This design was run with a modified .lib file in place of the original IHP SG13G2 PDK's. Gate delays, capacitances and power were changed (see the excerpt below), so these are not the results of the original IHP SG13G2. The PDK's .lef, .gds and wire RC files are unchanged.

--- config.mk ---
export PLATFORM = ihp-sg13g2
export DESIGN_NAME = odo_fuel_tracker
export DESIGN_NICKNAME = d
export VERILOG_FILES = /design/src/rtl/odo_fuel_tracker.sv
export SDC_FILE = /design/constraint.sdc
export NUM_CORES = 1
export LEC_CHECK = 0
export ABC_AREA = 1
export BUFFER_PORTS_ARGS = -buffer_cell sg13g2_buf_2
export CAP_MARGIN = 25
export CORE_MARGIN = 20
export CORE_UTILIZATION = 40
export CTS_BUF_LIST = sg13g2_buf_8
export DETAILED_ROUTE_END_ITERATION = 8
export LIB_FILES = /design/modified/sg13g2_stdcell_typ_1p20V_25C.lib
export SKIP_LAST_GASP = 1
export SYNTH_ARGS = -nofsm -noshare
export SYNTH_HDL_FRONTEND = slang
export SYNTH_SLANG_ARGS = --single-unit
--- constraint.sdc ---
create_clock -name clk -period 2.7 [get_ports clk]
set_input_delay 0.405 -clock clk [delete_from_list [all_inputs] [get_ports clk]]
set_output_delay 0.405 -clock clk [all_outputs]
set_load 0.01 [all_outputs]
--- src/rtl/odo_fuel_tracker.sv ---
// Vehicle-state integrator feeding the dashboard LCD: km odometer, fuel burn,
// refuel sequencing and side-brake debounce, all advanced on a slow tick.
module odo_fuel_tracker #(
  parameter int unsigned TICK_DIV     = 500_000,
  parameter int unsigned KM_UNITS     = 360_000,
  parameter int unsigned FUEL_KM      = 5,
  parameter int unsigned FUEL_INIT    = 100,
  parameter int unsigned REFUEL_TICKS = 20,
  parameter int unsigned DEB_TICKS    = 3,
  parameter int unsigned ODO_MAX      = 99_999
) (
  input  logic        clk,
  input  logic        rst,
  input  logic [7:0]  speed,
  input  logic        side_brake_sw,
  input  logic        refuel_req,
  output logic [31:0] odometer,
  output logic [7:0]  fuel,
  output logic        is_side_brake,
  output logic        fuel_empty,
  output logic        refueling
);

  localparam int unsigned TICK_W = (TICK_DIV > 1) ? $clog2(TICK_DIV) : 1;
  localparam int unsigned KM_W   = $clog2(FUEL_KM + 1);
  localparam int unsigned RF_W   = $clog2(REFUEL_TICKS + 1);
  localparam int unsigned DEB_W  = $clog2(DEB_TICKS + 1);
  localparam logic [7:0]  FUEL_FULL = 8'd100;
  localparam logic [7:0]  FUEL_RST  = (FUEL_INIT > 100) ? 8'd100 : 8'(FUEL_INIT);

  typedef enum logic [1:0] {S_DRIVE, S_EMPTY, S_REFUEL} state_t;

  state_t            state_q, state_d;
  logic [TICK_W-1:0] tick_cnt_q, tick_cnt_d;
  logic [1:0]        brake_sync_q, brake_sync_d;
  logic [1:0]        refuel_sync_q, refuel_sync_d;
  logic [DEB_W-1:0]  deb_cnt_q, deb_cnt_d;
  logic              is_side_brake_q, is_side_brake_d;
  logic [19:0]       acc_q, acc_d;
  logic [31:0]       odo_q, odo_d;
  logic [KM_W-1:0]   km_cnt_q, km_cnt_d;
  logic [RF_W-1:0]   rf_cnt_q, rf_cnt_d;
  logic [7:0]        fuel_q, fuel_d;
  logic              fuel_empty_q, fuel_empty_d;

  logic        tick;
  logic        refuel_ok;
  logic [7:0]  eff_speed;
  logic [20:0] acc_sum;
  logic        km_event;

  assign tick      = (tick_cnt_q == TICK_W'(TICK_DIV - 1));
  assign eff_speed = (fuel_q == 8'd0) ? 8'd0 : speed;
  assign refuel_ok = refuel_sync_q[1] && (speed == 8'd0) && is_side_brake_q
                     && (fuel_q < FUEL_FULL);

  always_ff @(posedge clk or posedge rst) begin
    if (rst) begin
      state_q         <= S_DRIVE;
      tick_cnt_q      <= '0;
      brake_sync_q    <= '0;
      refuel_sync_q   <= '0;
      deb_cnt_q       <= '0;
      is_side_brake_q <= 1'b0;
      acc_q           <= '0;
      odo_q           <= '0;
      km_cnt_q        <= '0;
      rf_cnt_q        <= '0;
      fuel_q          <= FUEL_RST;
      fuel_empty_q    <= (FUEL_RST == 8'd0);
    end else begin
      state_q         <= state_d;
      tick_cnt_q      <= tick_cnt_d;
      brake_sync_q    <= brake_sync_d;
      refuel_sync_q   <= refuel_sync_d;
      deb_cnt_q       <= deb_cnt_d;
      is_side_brake_q <= is_side_brake_d;
      acc_q           <= acc_d;
      odo_q           <= odo_d;
      km_cnt_q        <= km_cnt_d;
      rf_cnt_q        <= rf_cnt_d;
      fuel_q          <= fuel_d;
      fuel_empty_q    <= fuel_empty_d;
    end
  end

  always_comb begin
    tick_cnt_d      = tick ? '0 : tick_cnt_q + 1'b1;
    brake_sync_d    = {brake_sync_q[0], side_brake_sw};
    refuel_sync_d   = {refuel_sync_q[0], refuel_req};
    deb_cnt_d       = deb_cnt_q;
    is_side_brake_d = is_side_brake_q;
    acc_d           = acc_q;
    acc_sum         = {1'b0, acc_q} + {13'd0, eff_speed};
    km_event        = 1'b0;
    odo_d           = odo_q;
    km_cnt_d        = km_cnt_q;
    fuel_d          = fuel_q;
    if (tick) begin
      if (brake_sync_q[1] == is_side_brake_q) begin
        deb_cnt_d = '0;
      end else if (deb_cnt_q == DEB_W'(DEB_TICKS - 1)) begin
        is_side_brake_d = brake_sync_q[1];
        deb_cnt_d       = '0;
      end else begin
        deb_cnt_d = deb_cnt_q + 1'b1;
      end
      // Distance integrates only while driving; at most one km per tick.
      if (state_q == S_DRIVE) begin
        if (acc_sum >= 21'(KM_UNITS)) begin
          acc_d    = 20'(acc_sum - 21'(KM_UNITS));
          km_event = 1'b1;
        end else begin
          acc_d = acc_sum[19:0];
        end
      end
      if (km_event) begin
        odo_d = (odo_q == ODO_MAX) ? 32'd0 : odo_q + 32'd1;
        if (km_cnt_q == KM_W'(FUEL_KM - 1)) begin
          km_cnt_d = '0;
          fuel_d   = (fuel_q != 8'd0) ? fuel_q - 8'd1 : 8'd0;
        end else begin
          km_cnt_d = km_cnt_q + 1'b1;
        end
      end
      if (state_q == S_REFUEL && rf_cnt_q == RF_W'(REFUEL_TICKS - 1)
          && fuel_q < FUEL_FULL) begin
        fuel_d = fuel_q + 8'd1;
      end
    end
    fuel_empty_d = (fuel_d == 8'd0);
  end

  // Kept apart from the datapath block so it can depend on state_d without a loop.
  always_comb begin
    rf_cnt_d = rf_cnt_q;
    if (state_d != S_REFUEL) begin
      rf_cnt_d = '0;
    end else if (tick) begin
      rf_cnt_d = (rf_cnt_q == RF_W'(REFUEL_TICKS - 1)) ? '0 : rf_cnt_q + 1'b1;
    end
  end

  always_comb begin
    state_d = state_q;
    if (tick) begin
      case (state_q)
        S_DRIVE: begin
          if (refuel_ok)           state_d = S_REFUEL;
          else if (fuel_d == 8'd0) state_d = S_EMPTY;
        end
        S_EMPTY: begin
          if (refuel_ok) state_d = S_REFUEL;
        end
        S_REFUEL: begin
          if (!refuel_sync_q[1] || !is_side_brake_q || speed != 8'd0
              || fuel_d == FUEL_FULL) begin
            state_d = S_DRIVE;
          end
        end
        default: state_d = S_DRIVE;
      endcase
    end
  end

  always_comb begin
    refueling = (state_q == S_REFUEL);
  end

  assign odometer      = odo_q;
  assign fuel          = fuel_q;
  assign is_side_brake = is_side_brake_q;
  assign fuel_empty    = fuel_empty_q;

endmodule

--- ihp-sg13g2_excerpts/config.mk ---
# Some lines of ihp-sg13g2/config.mk
# A value set with ?= is a default, which the design's own settings replace.
export DONT_USE_CELLS += \
sg13g2_lgcp_1 \
sg13g2_sighold \
sg13g2_slgcp_1 \
sg13g2_dfrbp_2
export CORE_MARGIN ?= 17.5
export PLACE_DENSITY ?= 0.65
export MIN_ROUTING_LAYER    ?= Metal2
export MAX_ROUTING_LAYER    ?= Metal5
--- ihp-sg13g2_excerpts/tech.lef ---
# Some lines of ihp-sg13g2/lef/sg13g2_tech.lef
LAYER Metal1
  TYPE ROUTING ;
  DIRECTION HORIZONTAL ;
  PITCH 0.42 ;
  WIDTH 0.16 ;
END Metal1
LAYER Metal2
  TYPE ROUTING ;
  DIRECTION VERTICAL ;
  PITCH 0.48 ;
  WIDTH 0.20 ;
END Metal2
LAYER Metal3
  TYPE ROUTING ;
  DIRECTION HORIZONTAL ;
  PITCH 0.42 ;
  WIDTH 0.20 ;
END Metal3
LAYER Metal4
  TYPE ROUTING ;
  DIRECTION VERTICAL ;
  PITCH 0.48 ;
  WIDTH 0.20 ;
END Metal4
LAYER Metal5
  TYPE ROUTING ;
  DIRECTION HORIZONTAL ;
  PITCH 0.42 ;
  WIDTH 0.20 ;
END Metal5
# Some lines of ihp-sg13g2/lef/sg13g2_stdcell.lef
SITE CoreSite
  CLASS CORE ;
  SIZE 0.48 BY 3.78 ;
END CoreSite
--- ihp-sg13g2_excerpts/setRC.tcl ---
# Some lines of ihp-sg13g2/setRC.tcl
# Resistance in kohm and capacitance in pF, per um of wire. Final timing uses extracted values instead.
set_layer_rc -layer Metal2 -resistance 2.53519E-03 -capacitance 1.69121E-04
set_layer_rc -layer Metal3 -resistance 1.54329E-03 -capacitance 1.82832E-04
set_layer_rc -layer Metal4 -resistance 6.31424E-04 -capacitance 1.66454E-04
set_layer_rc -layer Metal5 -resistance 6.84051E-04 -capacitance 8.57431E-05
set_wire_rc -signal -resistance 2.07259E-03 -capacitance 1.73072E-04
set_wire_rc -clock -resistance 2.48603E-03 -capacitance 1.44812E-04
--- ihp-sg13g2_excerpts/modified/cells.lib ---
/* modified .lib (not the original values) */
/* Excerpt of the modified library that the flow read. Cells: for some kinds of gate, the type with
   the most total area after synthesis of run 1. Some cells of the worst setup path after layout of
   run 1 are included. Delay tables are given for some arcs of that path, cut to the rows and
   columns near its slews and loads. Further tables are examples, with their first few index points
   only. Other cells, attributes and tables are omitted. */
/* /design/modified/sg13g2_stdcell_typ_1p20V_25C.lib (modified) */
library (sg13g2_stdcell_typ_1p20V_25C) {
  delay_model : table_lookup;
  capacitive_load_unit (1,pf);
  leakage_power_unit : "1pW";
  time_unit : "1ns";
  voltage_unit : "1V";
  input_threshold_pct_fall : 50;
  input_threshold_pct_rise : 50;
  nom_voltage : 1.2;
  output_threshold_pct_fall : 50;
  output_threshold_pct_rise : 50;
  slew_lower_threshold_pct_fall : 20;
  slew_lower_threshold_pct_rise : 20;
  slew_upper_threshold_pct_fall : 80;
  slew_upper_threshold_pct_rise : 80;
  power_lut_template (POWER_7x7ds1) {
    variable_1 : input_transition_time;
    variable_2 : total_output_net_capacitance;
  }
  lu_table_template (TIMING_DELAY_7x7ds1) {
    variable_1 : input_net_transition;
    variable_2 : total_output_net_capacitance;
  }
  power_lut_template (passive_POWER_7x1ds1) {
    variable_1 : input_transition_time;
  }
  cell (sg13g2_a21oi_1) {
    area : 9.072;
    cell_leakage_power : 125.925;
    pin (Y) {
      direction : "output";
      function : "!((A1*A2)+B1)";
    }
    pin (A1) {
      direction : "input";
      capacitance : 0.00256183;
      rise_capacitance : 0.00253803;
      fall_capacitance : 0.00258563;
    }
    pin (A2) {
      direction : "input";
      capacitance : 0.00259207;
      rise_capacitance : 0.00263145;
      fall_capacitance : 0.00255269;
    }
    pin (B1) {
      direction : "input";
      capacitance : 0.00244655;
      rise_capacitance : 0.00250648;
      fall_capacitance : 0.00238662;
    }
  }
  cell (sg13g2_a21oi_2) {
    area : 14.5152;
    pin (Y) {
      direction : "output";
      function : "!((A1*A2)+B1)";
      timing () {
        related_pin : "A1";
        timing_sense : negative_unate;
        timing_type : combinational;
        cell_fall (TIMING_DELAY_7x7ds1) {
          index_1 ("0.0186, 0.0966");
          index_2 ("0.001, 0.0468, 0.078");
          values ( \
            "0.0245443, 0.0908677, 0.134521", \
            "0.0433323, 0.119449, 0.163416" \
          );
        }
      }
    }
    pin (A1) {
      direction : "input";
      capacitance : 0.00494108;
      rise_capacitance : 0.00489439;
      fall_capacitance : 0.00498777;
    }
    pin (A2) {
      direction : "input";
      capacitance : 0.00516824;
      rise_capacitance : 0.00524566;
      fall_capacitance : 0.00509082;
    }
    pin (B1) {
      direction : "input";
      capacitance : 0.00479409;
      rise_capacitance : 0.0049144;
      fall_capacitance : 0.00467378;
    }
  }
  cell (sg13g2_and3_1) {
    area : 12.7008;
    cell_leakage_power : 117.33;
    pin (X) {
      direction : "output";
      function : "(A*B*C)";
      timing () {
        related_pin : "A";
        timing_sense : positive_unate;
        timing_type : combinational;
        cell_rise (TIMING_DELAY_7x7ds1) {
          index_1 ("0.0186, 0.0966");
          index_2 ("0.001, 0.0234");
          values ( \
            "0.0665263, 0.122476", \
            "0.090058, 0.146385" \
          );
        }
      }
    }
    pin (A) {
      direction : "input";
      capacitance : 0.00245965;
      rise_capacitance : 0.00245274;
      fall_capacitance : 0.00246655;
    }
    pin (B) {
      direction : "input";
      capacitance : 0.00243898;
      rise_capacitance : 0.00247983;
      fall_capacitance : 0.00239812;
    }
    pin (C) {
      direction : "input";
      capacitance : 0.00244681;
      rise_capacitance : 0.00249931;
      fall_capacitance : 0.0023943;
    }
  }
  cell (sg13g2_buf_1) {
    area : 7.2576;
    pin (X) {
      direction : "output";
      function : "A";
      timing () {
        related_pin : "A";
        timing_sense : positive_unate;
        timing_type : combinational;
        cell_rise (TIMING_DELAY_7x7ds1) {
          index_1 ("0.0186, 0.0966, 0.174");
          index_2 ("0.039, 0.0648");
          values ( \
            "0.13188, 0.19158", \
            "0.160086, 0.219693", \
            "0.177905, 0.237612" \
          );
        }
      }
    }
    pin (A) {
      direction : "input";
      capacitance : 0.00194652;
      rise_capacitance : 0.00197175;
      fall_capacitance : 0.00192128;
    }
  }
  cell (sg13g2_buf_8) {
    area : 23.5872;
    cell_leakage_power : 443.322;
    pin (X) {
      direction : "output";
      function : "A";
    }
    pin (A) {
      direction : "input";
      capacitance : 0.00736657;
      rise_capacitance : 0.00748961;
      fall_capacitance : 0.00724354;
    }
  }
  cell (sg13g2_dfrbpq_1) {
    area : 48.9888;
    cell_leakage_power : 546.252;
    pin (Q) {
      direction : "output";
      function : "IQ";
      timing () {
        related_pin : "CLK";
        timing_sense : non_unate;
        timing_type : rising_edge;
        cell_fall (TIMING_DELAY_7x7ds1) {
          index_1 ("0.0186, 0.0966, 0.174");
          index_2 ("0.001, 0.0234, 0.039");
          values ( \
            "0.0894853, 0.121288, 0.141364", \
            "0.111299, 0.143175, 0.16333", \
            "0.125963, 0.157822, 0.177955" \
          );
        }
      }
    }
    pin (CLK) {
      direction : "input";
      capacitance : 0.00249271;
      rise_capacitance : 0.00267242;
      fall_capacitance : 0.00228306;
      internal_power () {
        rise_power (passive_POWER_7x1ds1) {
          index_1 ("0.0186, 0.0966, 0.174");
          values ( \
            "0.0170121, 0.0164172, 0.0164578" \
          );
        }
      }
    }
    pin (D) {
      direction : "input";
      capacitance : 0.00127766;
      rise_capacitance : 0.00126858;
      fall_capacitance : 0.00128675;
    }
    pin (RESET_B) {
      direction : "input";
      capacitance : 0.00457799;
      rise_capacitance : 0.00458693;
      fall_capacitance : 0.00457054;
    }
    ff (IQ,IQN) {
      clear : "RESET_B'";
      clocked_on : "CLK";
      next_state : "D";
    }
  }
  cell (sg13g2_inv_1) {
    area : 5.4432;
    cell_leakage_power : 44.1022;
    pin (Y) {
      direction : "output";
      function : "!(A)";
      timing () {
        related_pin : "A";
        timing_sense : negative_unate;
        timing_type : combinational;
        cell_fall (TIMING_DELAY_7x7ds1) {
          index_1 ("0.0186, 0.0966");
          index_2 ("0.001, 0.0234, 0.039");
          values ( \
            "0.0125268, 0.0454534, 0.067163", \
            "0.025001, 0.0742455, 0.0979537" \
          );
        }
      }
    }
    pin (A) {
      direction : "input";
      capacitance : 0.00240866;
      rise_capacitance : 0.00245213;
      fall_capacitance : 0.0023652;
    }
  }
  cell (sg13g2_mux2_1) {
    area : 18.144;
    cell_leakage_power : 263.583;
    pin (X) {
      direction : "output";
      function : "(!S*A0)+(S*A1)";
      timing () {
        related_pin : "A0";
        timing_sense : positive_unate;
        timing_type : combinational;
        cell_rise (TIMING_DELAY_7x7ds1) {
          index_1 ("0.0186, 0.0966, 0.174");
          index_2 ("0.001, 0.0234");
          values ( \
            "0.0513233, 0.0972002", \
            "0.0743939, 0.120487", \
            "0.0900933, 0.136767" \
          );
        }
      }
    }
    pin (A0) {
      direction : "input";
      capacitance : 0.00228005;
      rise_capacitance : 0.00231487;
      fall_capacitance : 0.00224523;
    }
    pin (A1) {
      direction : "input";
      capacitance : 0.00236538;
      rise_capacitance : 0.00240006;
      fall_capacitance : 0.0023307;
    }
    pin (S) {
      direction : "input";
      capacitance : 0.00414125;
      rise_capacitance : 0.0041792;
      fall_capacitance : 0.0041033;
    }
  }
  cell (sg13g2_nand2_1) {
    area : 7.2576;
    cell_leakage_power : 59.3093;
    pin (Y) {
      direction : "output";
      function : "!(A*B)";
      timing () {
        related_pin : "B";
        timing_sense : negative_unate;
        timing_type : combinational;
        cell_fall (TIMING_DELAY_7x7ds1) {
          index_1 ("0.0186, 0.0966");
          index_2 ("0.001, 0.0234");
          values ( \
            "0.032256, 0.117921", \
            "0.0549188, 0.151855" \
          );
        }
      }
    }
    pin (A) {
      direction : "input";
      capacitance : 0.0034054;
      rise_capacitance : 0.00345462;
      fall_capacitance : 0.00335618;
    }
    pin (B) {
      direction : "input";
      capacitance : 0.00351418;
      rise_capacitance : 0.00365332;
      fall_capacitance : 0.00337504;
    }
  }
  cell (sg13g2_nor2_1) {
    area : 7.2576;
    cell_leakage_power : 79.6066;
    pin (Y) {
      direction : "output";
      function : "!(A+B)";
      internal_power () {
        related_pin : "B";
        rise_power (POWER_7x7ds1) {
          index_1 ("0.0186, 0.0966");
          index_2 ("0.001, 0.0234, 0.039");
          values ( \
            "0.00294143, 0.0034916, 0.0034949", \
            "0.00283158, 0.00315806, 0.00320483" \
          );
        }
      }
    }
    pin (A) {
      direction : "input";
      capacitance : 0.0035576;
      rise_capacitance : 0.00352425;
      fall_capacitance : 0.00359094;
    }
    pin (B) {
      direction : "input";
      capacitance : 0.0034153;
      rise_capacitance : 0.00350154;
      fall_capacitance : 0.00332905;
    }
  }
  cell (sg13g2_nor3_1) {
    area : 9.072;
    pin (Y) {
      direction : "output";
      function : "!(A+B+C)";
      timing () {
        related_pin : "C";
        timing_sense : negative_unate;
        timing_type : combinational;
        cell_fall (TIMING_DELAY_7x7ds1) {
          index_1 ("0.0966, 0.174");
          index_2 ("0.001, 0.0234");
          values ( \
            "0.0289283, 0.0728602", \
            "0.0364843, 0.0938101" \
          );
        }
      }
    }
    pin (A) {
      direction : "input";
      capacitance : 0.00352285;
      rise_capacitance : 0.00347505;
      fall_capacitance : 0.00357063;
    }
    pin (B) {
      direction : "input";
      capacitance : 0.00353604;
      rise_capacitance : 0.0035248;
      fall_capacitance : 0.0035473;
    }
    pin (C) {
      direction : "input";
      capacitance : 0.00339155;
      rise_capacitance : 0.00348213;
      fall_capacitance : 0.00330097;
    }
  }
  cell (sg13g2_o21ai_1) {
    area : 9.072;
    cell_leakage_power : 113.976;
    pin (Y) {
      direction : "output";
      function : "!((A1+A2)*B1)";
      timing () {
        related_pin : "A2";
        timing_sense : negative_unate;
        timing_type : combinational;
        cell_rise (TIMING_DELAY_7x7ds1) {
          index_1 ("0.0186, 0.0966");
          index_2 ("0.001, 0.0234, 0.039, 0.0648");
          values ( \
            "0.03626, 0.134146, 0.200716, 0.310687", \
            "0.0544964, 0.156235, 0.223024, 0.333068" \
          );
        }
      }
    }
    pin (A1) {
      direction : "input";
      capacitance : 0.0030344;
      rise_capacitance : 0.00311776;
      fall_capacitance : 0.00295103;
    }
    pin (A2) {
      direction : "input";
      capacitance : 0.00300654;
      rise_capacitance : 0.00317479;
      fall_capacitance : 0.00283829;
    }
    pin (B1) {
      direction : "input";
      capacitance : 0.00288867;
      rise_capacitance : 0.00296966;
      fall_capacitance : 0.00280768;
    }
  }
  cell (sg13g2_or2_1) {
    area : 9.072;
    cell_leakage_power : 102.257;
    pin (X) {
      direction : "output";
      function : "(A+B)";
      timing () {
        related_pin : "A";
        timing_sense : positive_unate;
        timing_type : combinational;
        cell_rise (TIMING_DELAY_7x7ds1) {
          index_1 ("0.0186, 0.0966, 0.174");
          index_2 ("0.001, 0.0234");
          values ( \
            "0.032129, 0.0697344", \
            "0.0533123, 0.091216", \
            "0.0669733, 0.105372" \
          );
        }
      }
    }
    pin (A) {
      direction : "input";
      capacitance : 0.00274031;
      rise_capacitance : 0.00272982;
      fall_capacitance : 0.00275079;
    }
    pin (B) {
      direction : "input";
      capacitance : 0.0025498;
      rise_capacitance : 0.00260735;
      fall_capacitance : 0.00249225;
    }
  }
  cell (sg13g2_xnor2_1) {
    area : 14.5152;
    cell_leakage_power : 190.872;
    pin (Y) {
      direction : "output";
      function : "!(A^B)";
      timing () {
        related_pin : "A";
        timing_sense : non_unate;
        timing_type : combinational;
        cell_rise (TIMING_DELAY_7x7ds1) {
          index_1 ("0.0186, 0.0966, 0.174");
          index_2 ("0.001, 0.0234");
          values ( \
            "0.0299179, 0.102528", \
            "0.0450658, 0.120221", \
            "0.054476, 0.135502" \
          );
        }
      }
      internal_power () {
        related_pin : "B";
        rise_power (POWER_7x7ds1) {
          index_1 ("0.0186, 0.0966, 0.174");
          index_2 ("0.001, 0.0234");
          values ( \
            "0.0109774, 0.0109318", \
            "0.0105121, 0.0107297", \
            "0.0105198, 0.0107489" \
          );
        }
      }
    }
    pin (A) {
      direction : "input";
      capacitance : 0.00590288;
      rise_capacitance : 0.00593773;
      fall_capacitance : 0.00586803;
    }
    pin (B) {
      direction : "input";
      capacitance : 0.00534273;
      rise_capacitance : 0.00536509;
      fall_capacitance : 0.00532036;
    }
  }
}
# results with the modified .lib
# Word level (Yosys, flattened, before mapping)
# Index checks and enable logic that the tools add are counted.
[word_totals] rom_bits=0 input_bits=12 mem_bits_rw=0 mem_count=0 regBits=97 output_inout_bits=43 latch_bits=0
[op_classes] n_div=0 mux=24 eq_ne=10 shift=0 add_sub_neg=9 magnitude_cmp=2 n_reduce_logical=20 mul=0 bitwise_logic=1
[ops] op="$mux W8" n=6
[ops] op="$add A32 B1 Y32 const B" n=1
[ops] op="$eq A32 B17 Y1 const B" n=1
[ops] op="$mux W32" n=1
[ops] op="$logic_not A8 Y1" n=3
[ops] op="$add A20 B8 Y21" n=1
[ops] op="$ge A21 B19 Y1 const B" n=1
[ops] op="$mux W20" n=1
[ops] op="$sub A20 B19 Y20 const B" n=1
[ops] op="$add A19 B1 Y19 const B" n=1
[ops] op="$eq A19 B19 Y1 const B" n=1
[ops] op="$mux W19" n=1
[ops] op="$reduce_bool A8 Y1" n=2
[ops] op="$mux W5" n=3
[ops] op="$mux W2" n=7
[ops] op="$add A8 B1 Y8 const B" n=1
[ops] op="$eq A8 B7 Y1 const B" n=1
[ops] op="$lt A8 B7 Y1 const B" n=1
[ops] op="$sub A8 B1 Y8 const B" n=1
[ops] op="$pmux W2 S3" n=1
[ops] op="$add A5 B1 Y5 const B" n=1
[ops] op="$eq A5 B5 Y1 const B" n=1
[ops] op="$logic_and A1 B1 Y1" n=5
[ops] op="$eq A2 B2 Y1 const B" n=2
[ops] op="15 further kinds" n=21

# Depth between registers and ports, before layout
# Gate-level depths: netlist of run 1.
[logic_depth] word_depth=17 ltp_mapped=44

# Least setup slack after synthesis of run 1
# Ideal clock, no wire load.
[synth_timing] kind="input port to flip-flop" from="input speed[0]" to="register rf_cnt_q[2]" slack_ns=0.714 setup_time_ns=0.066 cell_stages=38 arrival_ns=1.920 cell_sequence="inv_1 > nor3_2 > a21oi_1 > nor2b_1 > nor2b_2 > nor2b_1 > nor2b_1 > nor3_2 > nor2b_1 > nor2b_2 > o21ai_1 > nor4_2 > nand2_2 > xnor2_1 > nor2_2 > nor2_1 > nor2_2 > nor2_2 > [... 2 more ...] > buf_8 > nor2_2 > nor2_1 > nor2_1 > nor2_1 > nor3_2 > inv_1 > nor2_1 > nand2_2 > inv_1 > a21oi_2 > nor2b_1 > nor2b_2 > o21ai_1 > buf_2 > nor3_1 > nor2_1 > inv_1"
[synth_between] elab_chain_cells=16
[synth_lines] item="start: declaration" line_no="14" rtl="input logic [7:0] speed,"
[synth_lines] item="$mux W8" line_no="53" rtl="assign eff_speed = (fuel_q == 8'd0) ? 8'd0 : speed;"
[synth_lines] item="$add A20 B8 Y21" line_no="94" rtl="acc_sum = {1'b0, acc_q} + {13'd0, eff_speed};"
[synth_lines] item="$ge A21 B19 Y1" line_no="110" rtl="if (acc_sum >= 21'(KM_UNITS)) begin"
[synth_lines] item="$mux W1" line_no="110"
[synth_lines] item="$mux W1" line_no="109" rtl="if (state_q == S_DRIVE) begin"
[synth_lines] item="$mux W1" line_no="99" rtl="if (tick) begin"
[synth_lines] item="$mux W8" line_no="117" rtl="if (km_event) begin"
[synth_lines] item="$mux W8" line_no="126" rtl="if (state_q == S_REFUEL && rf_cnt_q == RF_W'(REFUEL_TICKS - 1)"
[synth_lines] item="$mux W8" line_no="99"
[synth_lines] item="$eq A8 B7 Y1 / $logic_not A8 Y1 (equally long branches)" line_no="157, 150"
[synth_lines] item="$logic_or A1 B1 Y1 / $mux W2 (equally long branches)" line_no="157, 150"
[synth_lines] item="$mux W2, on equally long branches" line_no="156, 149"
[synth_lines] item="$pmux W2 S3 *" line_no="147" rtl="case (state_q)"
[synth_lines] item="$mux W2 *" line_no="146" rtl="if (tick) begin"
[synth_lines] item="net state_d[1]" line_no="33" rtl="state_t state_q, state_d;"
[synth_lines] item="$ne A2 B2 Y1 *" line_no="137" rtl="if (state_d != S_REFUEL) begin"
[synth_lines] item="$mux W5 / $reduce_bool A2 Y1 (equally long branches)"
[synth_lines] item="end signal: assignment" line_no="81" rtl="rf_cnt_q <= rf_cnt_d;"
[synth_lines] item="end: declaration" line_no="42" rtl="logic [RF_W-1:0] rf_cnt_q, rf_cnt_d;"
# The timed path passes the listed nets; every way through them passes the cells marked *. The select of a mux whose other input is x is not followed.
# A chain may end at the register's enable or synchronous reset.

# Final worst setup path of run 1
[layout_timing] from="register fuel_q[0] (netlist: fuel[0])" to="register rf_cnt_q[2]"
[layout_between] elab_chain_cells=17
[layout_lines] item="start: declaration" line_no="43" rtl="logic [7:0] fuel_q, fuel_d;"
[layout_lines] item="start signal: assignment" line_no="82" rtl="fuel_q <= fuel_d;"
[layout_lines] item="$logic_not A8 Y1" line_no="53"
[layout_lines] item="$mux W8" line_no="53"
[layout_lines] item="$add A20 B8 Y21" line_no="94"
[layout_lines] item="$ge A21 B19 Y1" line_no="110"
[layout_lines] item="$mux W1" line_no="110"
[layout_lines] item="$mux W1" line_no="109"
[layout_lines] item="$mux W1" line_no="99"
[layout_lines] item="$mux W8" line_no="117"
[layout_lines] item="[... 2 more ...]"
[layout_lines] item="$logic_not A8 Y1 *"
[layout_lines] item="net fuel_empty_d" line_no="44" rtl="logic fuel_empty_q, fuel_empty_d;"
[layout_lines] item="$mux W2 *" line_no="150" rtl="else if (fuel_d == 8'd0) state_d = S_EMPTY;"
[layout_lines] item="$mux W2 *" line_no="149" rtl="if (refuel_ok) state_d = S_REFUEL;"
[layout_lines] item="$pmux W2 S3 *" line_no="147"
[layout_lines] item="$mux W2 *" line_no="146"
[layout_lines] item="$ne A2 B2 Y1 *" line_no="137"
[layout_lines] item="$mux W5 / $reduce_bool A2 Y1 (equally long branches)"
# Marks and branches as above.

# Cells and area after synthesis of run 1, for the excerpt's cell types
[synth_cell_usage] lib_cell="dfrbpq_1" n=97 area_um2=4751.9
[synth_cell_usage] lib_cell="nor2_1" n=124 area_um2=899.9
[synth_cell_usage] lib_cell="xnor2_1" n=61 area_um2=885.4
[synth_cell_usage] lib_cell="inv_1" n=150 area_um2=816.5
[synth_cell_usage] lib_cell="a21oi_1" n=41 area_um2=372.0
[synth_cell_usage] lib_cell="nor3_1" n=40 area_um2=362.9
[synth_cell_usage] lib_cell="o21ai_1" n=34 area_um2=308.4
[synth_cell_usage] lib_cell="nand2_1" n=24 area_um2=174.2
[synth_cell_usage] lib_cell="and3_1" n=8 area_um2=101.6
[synth_cell_usage] lib_cell="buf_8" n=4 area_um2=94.3
[synth_cell_usage] lib_cell="a21oi_2" n=4 area_um2=58.1
[synth_cell_usage] lib_cell="buf_1" n=6 area_um2=43.5
[synth_cell_usage] lib_cell="or2_1" n=4 area_um2=36.3
[synth_cell_usage] lib_cell="mux2_1" n=1 area_um2=18.1
[synth_cell_usage] lib_cell="other types (19)" n=120 area_um2=1346.2
[synth_cell_usage] lib_cell="total" n=718 area_um2=10269.5

# Worst setup path after layout of run 1, arc by arc
# With extracted wires. A load is pins plus wire; the timer also models wire resistance, so a delay can differ from the table's value at that load.
[layout_path_start] kind="flip-flop to flip-flop" launch_clk_at_ns=0.1744
[layout_path_arcs] lib_cell="dfrbpq_1" pins="CLK->Q" edges="rise->fall" wire_delay_in_ns=0.0000 input_transition_ns=0.0245 load_pF=0.0322 cell_delay_ns=0.1339
[layout_path_arcs] lib_cell="nor2_2" pins="A->Y" edges="fall->rise" wire_delay_in_ns=0.0006 input_transition_ns=0.0604 load_pF=0.0236 cell_delay_ns=0.0749
[layout_path_arcs] lib_cell="nand2_2" pins="B->Y" edges="rise->fall" wire_delay_in_ns=0.0003 input_transition_ns=0.0692 load_pF=0.0175 cell_delay_ns=0.0809
[layout_path_arcs] lib_cell="nor2_2" pins="A->Y" edges="fall->rise" wire_delay_in_ns=0.0002 input_transition_ns=0.0603 load_pF=0.0406 cell_delay_ns=0.1052
[layout_path_arcs] lib_cell="buf_1" pins="A->X" edges="rise->rise" wire_delay_in_ns=0.0007 input_transition_ns=0.1100 load_pF=0.0474 cell_delay_ns=0.1821
[layout_path_arcs] lib_cell="nor3_2" pins="C->Y" edges="rise->fall" wire_delay_in_ns=0.0003 input_transition_ns=0.1642 load_pF=0.0095 cell_delay_ns=0.0435
[layout_path_arcs] lib_cell="a21oi_1" pins="A2->Y" edges="fall->rise" wire_delay_in_ns=0.0000 input_transition_ns=0.0293 load_pF=0.0100 cell_delay_ns=0.0759
[layout_path_arcs] lib_cell="nor2b_1" pins="A->Y" edges="rise->fall" wire_delay_in_ns=0.0000 input_transition_ns=0.0718 load_pF=0.0071 cell_delay_ns=0.0336
[layout_path_arcs] lib_cell="nor2b_2" pins="A->Y" edges="fall->rise" wire_delay_in_ns=0.0001 input_transition_ns=0.0231 load_pF=0.0109 cell_delay_ns=0.0375
[layout_path_arcs] lib_cell="nor2b_1" pins="A->Y" edges="rise->fall" wire_delay_in_ns=0.0001 input_transition_ns=0.0373 load_pF=0.0089 cell_delay_ns=0.0289
[layout_path_arcs] lib_cell="nor2b_1" pins="A->Y" edges="fall->rise" wire_delay_in_ns=0.0000 input_transition_ns=0.0246 load_pF=0.0109 cell_delay_ns=0.0588
[layout_path_arcs] lib_cell="nor3_2" pins="C->Y" edges="rise->fall" wire_delay_in_ns=0.0001 input_transition_ns=0.0643 load_pF=0.0079 cell_delay_ns=0.0272
[layout_path_arcs] lib_cell="[... 15 more ...]"
[layout_path_arcs] lib_cell="nor2_2" pins="B->Y" edges="fall->rise" wire_delay_in_ns=0.0000 input_transition_ns=0.0759 load_pF=0.0287 cell_delay_ns=0.0851
[layout_path_arcs] lib_cell="inv_2" pins="A->Y" edges="rise->fall" wire_delay_in_ns=0.0005 input_transition_ns=0.0902 load_pF=0.0092 cell_delay_ns=0.0298
[layout_path_arcs] lib_cell="o21ai_1" pins="A2->Y" edges="fall->rise" wire_delay_in_ns=0.0001 input_transition_ns=0.0198 load_pF=0.0068 cell_delay_ns=0.0620
[layout_path_arcs] lib_cell="a21oi_2" pins="A2->Y" edges="rise->fall" wire_delay_in_ns=0.0000 input_transition_ns=0.0645 load_pF=0.0126 cell_delay_ns=0.0565
[layout_path_arcs] lib_cell="nor2_2" pins="B->Y" edges="fall->rise" wire_delay_in_ns=0.0001 input_transition_ns=0.0413 load_pF=0.0089 cell_delay_ns=0.0380
[layout_path_arcs] lib_cell="nand2_1" pins="B->Y" edges="rise->fall" wire_delay_in_ns=0.0001 input_transition_ns=0.0341 load_pF=0.0077 cell_delay_ns=0.0629
[layout_path_arcs] lib_cell="nor3_2" pins="A->Y" edges="fall->rise" wire_delay_in_ns=0.0001 input_transition_ns=0.0580 load_pF=0.0092 cell_delay_ns=0.0726
[layout_path_arcs] lib_cell="a21oi_2" pins="A1->Y" edges="rise->fall" wire_delay_in_ns=0.0001 input_transition_ns=0.0569 load_pF=0.0105 cell_delay_ns=0.0485
[layout_path_arcs] lib_cell="o21ai_1" pins="A2->Y" edges="fall->rise" wire_delay_in_ns=0.0001 input_transition_ns=0.0422 load_pF=0.0234 cell_delay_ns=0.1406
[layout_path_arcs] lib_cell="nor3_1" pins="C->Y" edges="rise->fall" wire_delay_in_ns=0.0002 input_transition_ns=0.1585 load_pF=0.0044 cell_delay_ns=0.0433
[layout_path_arcs] lib_cell="nor2_1" pins="B->Y" edges="fall->rise" wire_delay_in_ns=0.0000 input_transition_ns=0.0363 load_pF=0.0037 cell_delay_ns=0.0346
[layout_path_arcs] lib_cell="inv_1" pins="A->Y" edges="rise->fall" wire_delay_in_ns=0.0000 input_transition_ns=0.0309 load_pF=0.0018 cell_delay_ns=0.0157
[layout_capture] arrival_ns=2.5011 required_time_ns=2.8140 slack_ns=0.3129

# results with the modified .lib
==> run metrics, run 1 <==
Max VDD drop 4.41 mV; Placed Cells 787; power per cell area 359 nW/µm²; RSZ-0062 raised after global routing false; synth warn 1; R2R Setup Slk 0.31 ns; Ports 55; total leakage power 567 nW; max-capacitance violation count 0; wire per inst 19.7 µm; worst slew pin tran 0.346 ns; R2R depth 38; critical path required time 2.81 ns; commonest non-fill, non-tap cell in the layout inv_1; global-route wire length before repair 26.7 mm; Critical Path AT 2.50 ns; Core Rows 41; Max Clk Rate 419 MHz; Num CTS Buffers 17; initial antenna violation count 0; Initial Util 0.415; Final Non-Filler Cells 819; Multi-input gate area 4490 µm²; Final setup viols 0; Setup Buffers After CTS 0; relative slew slack 0.862; fin. max-slew vios 0; largest net degree at the start of global routing 17; Netlist cell types 33; DRT Wirelength 16.2 mm; Detailed Place HPWL 12.7 mm; fin crit period 2.39 ns; GP Congestion 0.504; final instance area 11300 µm²; Die Area 40100 µm²; Root Driver buf_8; max-fanout violation count 1; Hold-fix buffers, CTS 0; HP Class reg -> reg; via count 4393; PostCTS Resize Cnt 0; register area 4750 µm²; Placed Area 10800 µm²; WHS Path Cells 0; antenna-violating nets left 0; max incr delay on CP 0.18 ns; crit path launch type register; final hold vios 0; CTS sink cnt 97; 1st-pass router iterations 4; Synth Area per Inst 14.3 µm²; reg-to-reg startpoint fuel[0]; Final Cycle Share 0.884; Seq cells post-synth 97; Fillers 1517; PortBufs 54; outcome finished with violations; Critical Path Sink Type register; hold endpoint refuel_sync_q[1]; DRC 0; Post-Syn Area 10300 µm²; nets 818; Clock Skew 0.00410 ns; vias in the first global route 4638; reg2reg end rf_cnt_q[2]; core area 24800 µm²; synthesized instance count 718; slowest cell on the critical path buf_1; syn_nets 730; failing checks max-fanout violations; total grt overflow 0; CTS max path bufs 2; clock latency on the worst-skew pair 0.18 ns; H-tree levels 4; Taps Inserted 0; vias per cell 5.36; ant diodes 0; P&R area growth vs syn 9.86%; Die Ht 200 µm; share of layout cells above drive strength 1 0.143; Die W 200 µm; Worst Setup SP fuel[0]; DR iter-0 viols 185; Reg clk slew, reported paths 0.03 ns; Setup CP Type reg -> reg; register area share after synthesis 0.463; TritonCTS clock tree done; critical-path maximum fanout 8; most frequent cells in the layout inv_1, nor2_1, dfrbpq_1, xnor2_1, buf_2; worst min-delay path startpoint refuel_sync_q[0]; Fin Setup TNS 0 ns; total global-route track usage 0.0571; CP most frequent cell nor2_2
## cell usage after synthesis
cell type,instances,area [µm²]
a21oi_1,41,372
a21oi_2,4,58.1
a22oi_1,1,10.8
and3_1,8,102
and3_2,1,12.7
buf_1,6,43.5
buf_2,3,27.2
buf_8,4,94.3
dfrbpq_1,97,4750
inv_1,150,816
inv_2,3,21.8
inv_4,1,10.9
inv_8,1,18.1
mux2_1,1,18.1
nand2_1,24,174
nand2_2,7,76.2
nand2b_1,9,81.6
nand3_1,4,36.3
nand3b_1,2,25.4
nand4_1,7,76.2
nor2_1,124,900
nor2_2,13,142
nor2b_1,28,254
nor2b_2,5,63.5
nor3_1,40,363
nor3_2,6,98.0
nor4_1,16,174
nor4_2,4,87.1
o21ai_1,34,308
or2_1,4,36.3
or4_1,1,14.5
xnor2_1,61,885
xor2_1,8,116
## flip-flops by register name (all words and copies together) (netlist names)
name,count
odometer,32
acc_q,20
tick_cnt_q,19
fuel,8
rf_cnt_q,5
km_cnt_q,3
brake_sync_q,2
deb_cnt_q,2
refuel_sync_q,2
state_q,2
fuel_empty,1
is_side_brake,1
## cells by family (layout without fill, tap and decap cells)
| family | count (synthesis) | count (layout) | synth area share |
|---|---|---|---|
| buffers and inverters | 168 | 269 | 0.101 |
| multiplexers | 1 | 1 | 0.00177 |
| XOR/XNOR | 69 | 69 | 0.0975 |
| AND/OR/NAND/NOR | 303 | 303 | 0.264 |
| AO/OA/AOI/OAI | 80 | 80 | 0.0730 |
| flip-flops | 97 | 97 | 0.463 |
## worst max-delay path: cells and delay by family, from the launching register on
kind | cells | cell delay (ns)
buffers and inverters | 6 | 0.40
AND/OR/NAND/NOR | 25 | 1.22
flip-flops | 1 | 0.13
AO/OA/AOI/OAI | 6 | 0.51
XOR/XNOR | 1 | 0.07
## per-layer routing
layer / track usage / wire (µm) / up-vias
Metal5: 0 / 0 / -
Metal3: 0.100 / 7700 / 35
Metal4: 0 / 210 / 0
Metal1: - / - / 2488
Metal2: 0.131 / 8250 / 1870
## where the power goes
part / total (W) / switching (W) / internal (W)
sequential: 0.00288 / 0.00000111 / 0.00288
clock: 0.00108 / 0.000340 / 0.000744
combinational: 0.0000758 / 0.0000411 / 0.0000347
total: 0.00405 / 0.000383 / 0.00366
## stage by stage
stage	setup slack [ns]	hold WS [ns]	util	power [W]
3_5_place_dp	0.308	0.106	0.436	0.00298
2_1_floorplan	0.714	0.105	-	0.00296
5_1_grt	0.0491	0.116	0.455	0.00413
4_1_cts	0.333	0.114	0.455	0.00407
6_report	0.313	0.112	0.455	0.00405
3_3_place_gp	0.389	0.110	0.436	0.00298
## worst max-delay path by stage
| stage | endpoint | slack (ns) | cells past startpoint |
|---|---|---|---|
| detailed placement | rf_cnt_q[2] | 0.31 | 34 |
| finish | rf_cnt_q[2] | 0.31 | 38 |
| floorplan | rf_cnt_q[2] | 0.71 | 38 |
| CTS | rf_cnt_q[2] | 0.33 | 38 |
| global placement | rf_cnt_q[4] | 0.39 | 32 |
| global route | rf_cnt_q[2] | 0.05 | 33 |
## cell type report
class | instances | share of cell area
Multi-Input combinational cell | 453 | 0.398
Inverter | 155 | 0.0769
Timing Repair Buffer | 82 | 0.0616
Sequential cell | 97 | 0.421
Clock inverter | 15 | 0.00724
Clock buffer | 17 | 0.0355
(Power assumes the default switching activity.)
==> run 2, diff against run 1 <==
Settings changed: CELL_PAD_IN_SITES_DETAIL_PLACEMENT from default to 1, CELL_PAD_IN_SITES_GLOBAL_PLACEMENT from default to 1, PLACE_DENSITY_LB_ADDON from default to 0.1.
Clock period 2.7 ns to 2.4 ns, I/O delays scaled along.
# results with the modified .lib
==> run metrics, run 2 (same netlist as run 1, synthesis figures left out) <==
DRC 0 (unchanged); power per cell area 399 nW/µm² (was 359 nW/µm²); Final Cycle Share 0.923 (was 0.884); share of layout cells above drive strength 1 0.145 (was 0.143); RSZ-0062 raised after global routing true (was false); Hold-fix buffers, CTS 0 (unchanged); wire length on Metal2 10.2 mm (was 8.25 mm); final core occ 0.461 (was 0.455); clock power share 0.269 (was 0.268); max-capacitance violation count 0 (unchanged); commonest non-fill, non-tap cell in the layout inv_1 (unchanged); CTS max path bufs 2 (unchanged); relative slew slack 0.860 (was 0.862); Net Sw Power 0.000438 W (was 0.000383 W); Initial Util 0.415 (unchanged); Num CTS Buffers 17 (unchanged); Taps Inserted 0 (unchanged); max FFs per register 32 (unchanged); H-tree levels 4 (unchanged); worst min-delay path startpoint brake_sync_q[0] (was refuel_sync_q[0]); Power Internal 0.00412 W (was 0.00366 W); reg-to-reg startpoint fuel[5] (was fuel[0]); fin. max-slew vios 0 (unchanged); vias per cell 5.61 (was 5.36); Clock Skew 0.00557 ns (was 0.00410 ns); failing checks max-fanout violations (unchanged); Core Rows 41 (unchanged); HP Class reg -> reg (unchanged); Die Area 40100 µm² (unchanged); core area 24800 µm² (unchanged); largest net degree at the start of global routing 17 (unchanged); 1st-pass router iterations 4 (unchanged); via count 4677 (was 4393); Setup CP Type reg -> reg (unchanged); TritonCTS clock tree done (unchanged); total global-route track usage 0.0650 (was 0.0571); crit path launch type register (unchanged); worst slew pin tran 0.352 ns (was 0.346 ns); Detailed Place HPWL 15.2 mm (was 12.7 mm); Critical Path AT 2.33 ns (was 2.50 ns); worst hold slack 0.109 ns (was 0.112 ns); Critical Path Sink Type register (unchanged); Final setup viols 0 (unchanged); hold endpoint brake_sync_q[1] (was refuel_sync_q[1]); Reg clk slew, reported paths 0.03 ns (about the same); R2R depth 38 (unchanged); fin crit period 2.22 ns (was 2.39 ns); CTS sink cnt 97 (unchanged); final instance area 11400 µm² (was 11300 µm²); DRT Wirelength 18.9 mm (was 16.2 mm); wire per inst 22.7 µm (was 19.7 µm); Max VDD drop 4.46 mV (was 4.41 mV); max-fanout violation count 1 (unchanged); GP Congestion 0.508 (was 0.504); P&R area growth vs syn 11.2% (was 9.86%); Die W 200 µm (unchanged); critical-path maximum fanout 8 (unchanged); final hold vios 0 (unchanged); max incr delay on CP 0.13 ns (was 0.18 ns); Ports 55 (unchanged); slowest cell on the critical path dfrbpq_1 (was buf_1); WHS Path Cells 0 (unchanged); Seq pwr share 0.712 (was 0.713); initial antenna violation count 0 (unchanged); vias in the first global route 5014 (was 4638); outcome finished with violations (unchanged); Die Ht 200 µm (unchanged); Final Non-Filler Cells 834 (was 819); Placed Cells 792 (was 787); DR iter-0 viols 161 (was 185); clock latency on the worst-skew pair 0.18 ns (about the same); CP most frequent cell nor2_1 (was nor2_2); Max Clk Rate 451 MHz (was 419 MHz); sw frac 0.0960 (was 0.0946); dpl ws 0.0861 ns (was 0.308 ns); Placed Area 10800 µm² (about the same); most frequent cells in the layout inv_1, nor2_1, dfrbpq_1, xnor2_1, buf_2 (unchanged); critical path required time 2.51 ns (was 2.81 ns); PortBufs 54 (unchanged); Metal4 routed WL 162 µm (was 210 µm); ant diodes 0 (unchanged); reg2reg end rf_cnt_q[1] (was rf_cnt_q[2]); total leakage power 514 nW (was 567 nW); total grt overflow 0 (unchanged); combinational power share 0.019 (about the same); wire length on Metal3 8.53 mm (was 7.70 mm); global-route wire length before repair 30.8 mm (was 26.7 mm); antenna-violating nets left 0 (unchanged); final worst setup slack 0.184 ns (was 0.313 ns); nets 833 (was 818); Root Driver buf_8 (unchanged); R2R Setup Slk 0.18 ns (was 0.31 ns)
## run 2: timing repair
action / CTS / global route
setup endpoints to repair: 0 / 14
setup buffers: 0 / 10
endpoints found under the hold margin: 0 / 0
resized for setup: 0 / 6
## run 2: final cells by class
| class | instances | area (µm²) |
|---|---|---|
| fillers | 1809 | 13400 |
| clock buffers | 17 | 401 |
| repair buffers | 97 | 822 |
| flip-flops and latches | 97 | 4750 |
| inverters | 155 | 867 |
| clock inverters | 15 | 81.6 |
| multi-input cells | 453 | 4490 |
## run 2: worst max-delay path: cells and delay by family, from the launching register on
kind                   cells  cell delay [ns]
AND/OR/NAND/NOR           27             1.26
AO/OA/AOI/OAI              5             0.45
buffers and inverters      5             0.22
flip-flops                 1             0.13
XOR/XNOR                   1             0.08
## run 2: worst max path at each step
stage	start	endpoint	slack (ns)	cells past startpoint
3_3_place_gp	speed[0]	rf_cnt_q[2]	0.17	33
3_5_place_dp	fuel[5]	rf_cnt_q[4]	0.09	36
2_1_floorplan	speed[0]	rf_cnt_q[2]	0.46	38
4_1_cts	fuel[5]	rf_cnt_q[4]	0.07	36
5_1_grt	fuel[5]	rf_cnt_q[4]	-0.03	37
6_report	fuel[5]	rf_cnt_q[1]	0.18	38
## run 2: per-layer routing
layer | share of wire | up-vias | GRT usage
Metal5 | 0 | - | 0
Metal4 | 0.0086 | 0 | 0
Metal3 | 0.45 | 34 | 0.106
Metal2 | 0.54 | 2123 | 0.160
Metal1 | - | 2520 | -
## run 2: metrics by stage
step / total power, W / TNS (ns)
floorplan: 0.00333 / 0
global placement: 0.00336 / 0
detailed placement: 0.00336 / 0
CTS: 0.00460 / 0
global route: 0.00466 / -0.162
finish: 0.00456 / 0
## run 2: power by group through the flow
stage / registers, W / logic, W / clock network, W
finish: 0.00325 / 0.0000888 / 0.00122
global route: 0.00324 / 0.0000984 / 0.00132
CTS: 0.00324 / 0.0000907 / 0.00126
detailed placement: 0.00327 / 0.0000901 / 0
global placement: 0.00327 / 0.0000882 / 0
floorplan: 0.00327 / 0.0000574 / 0
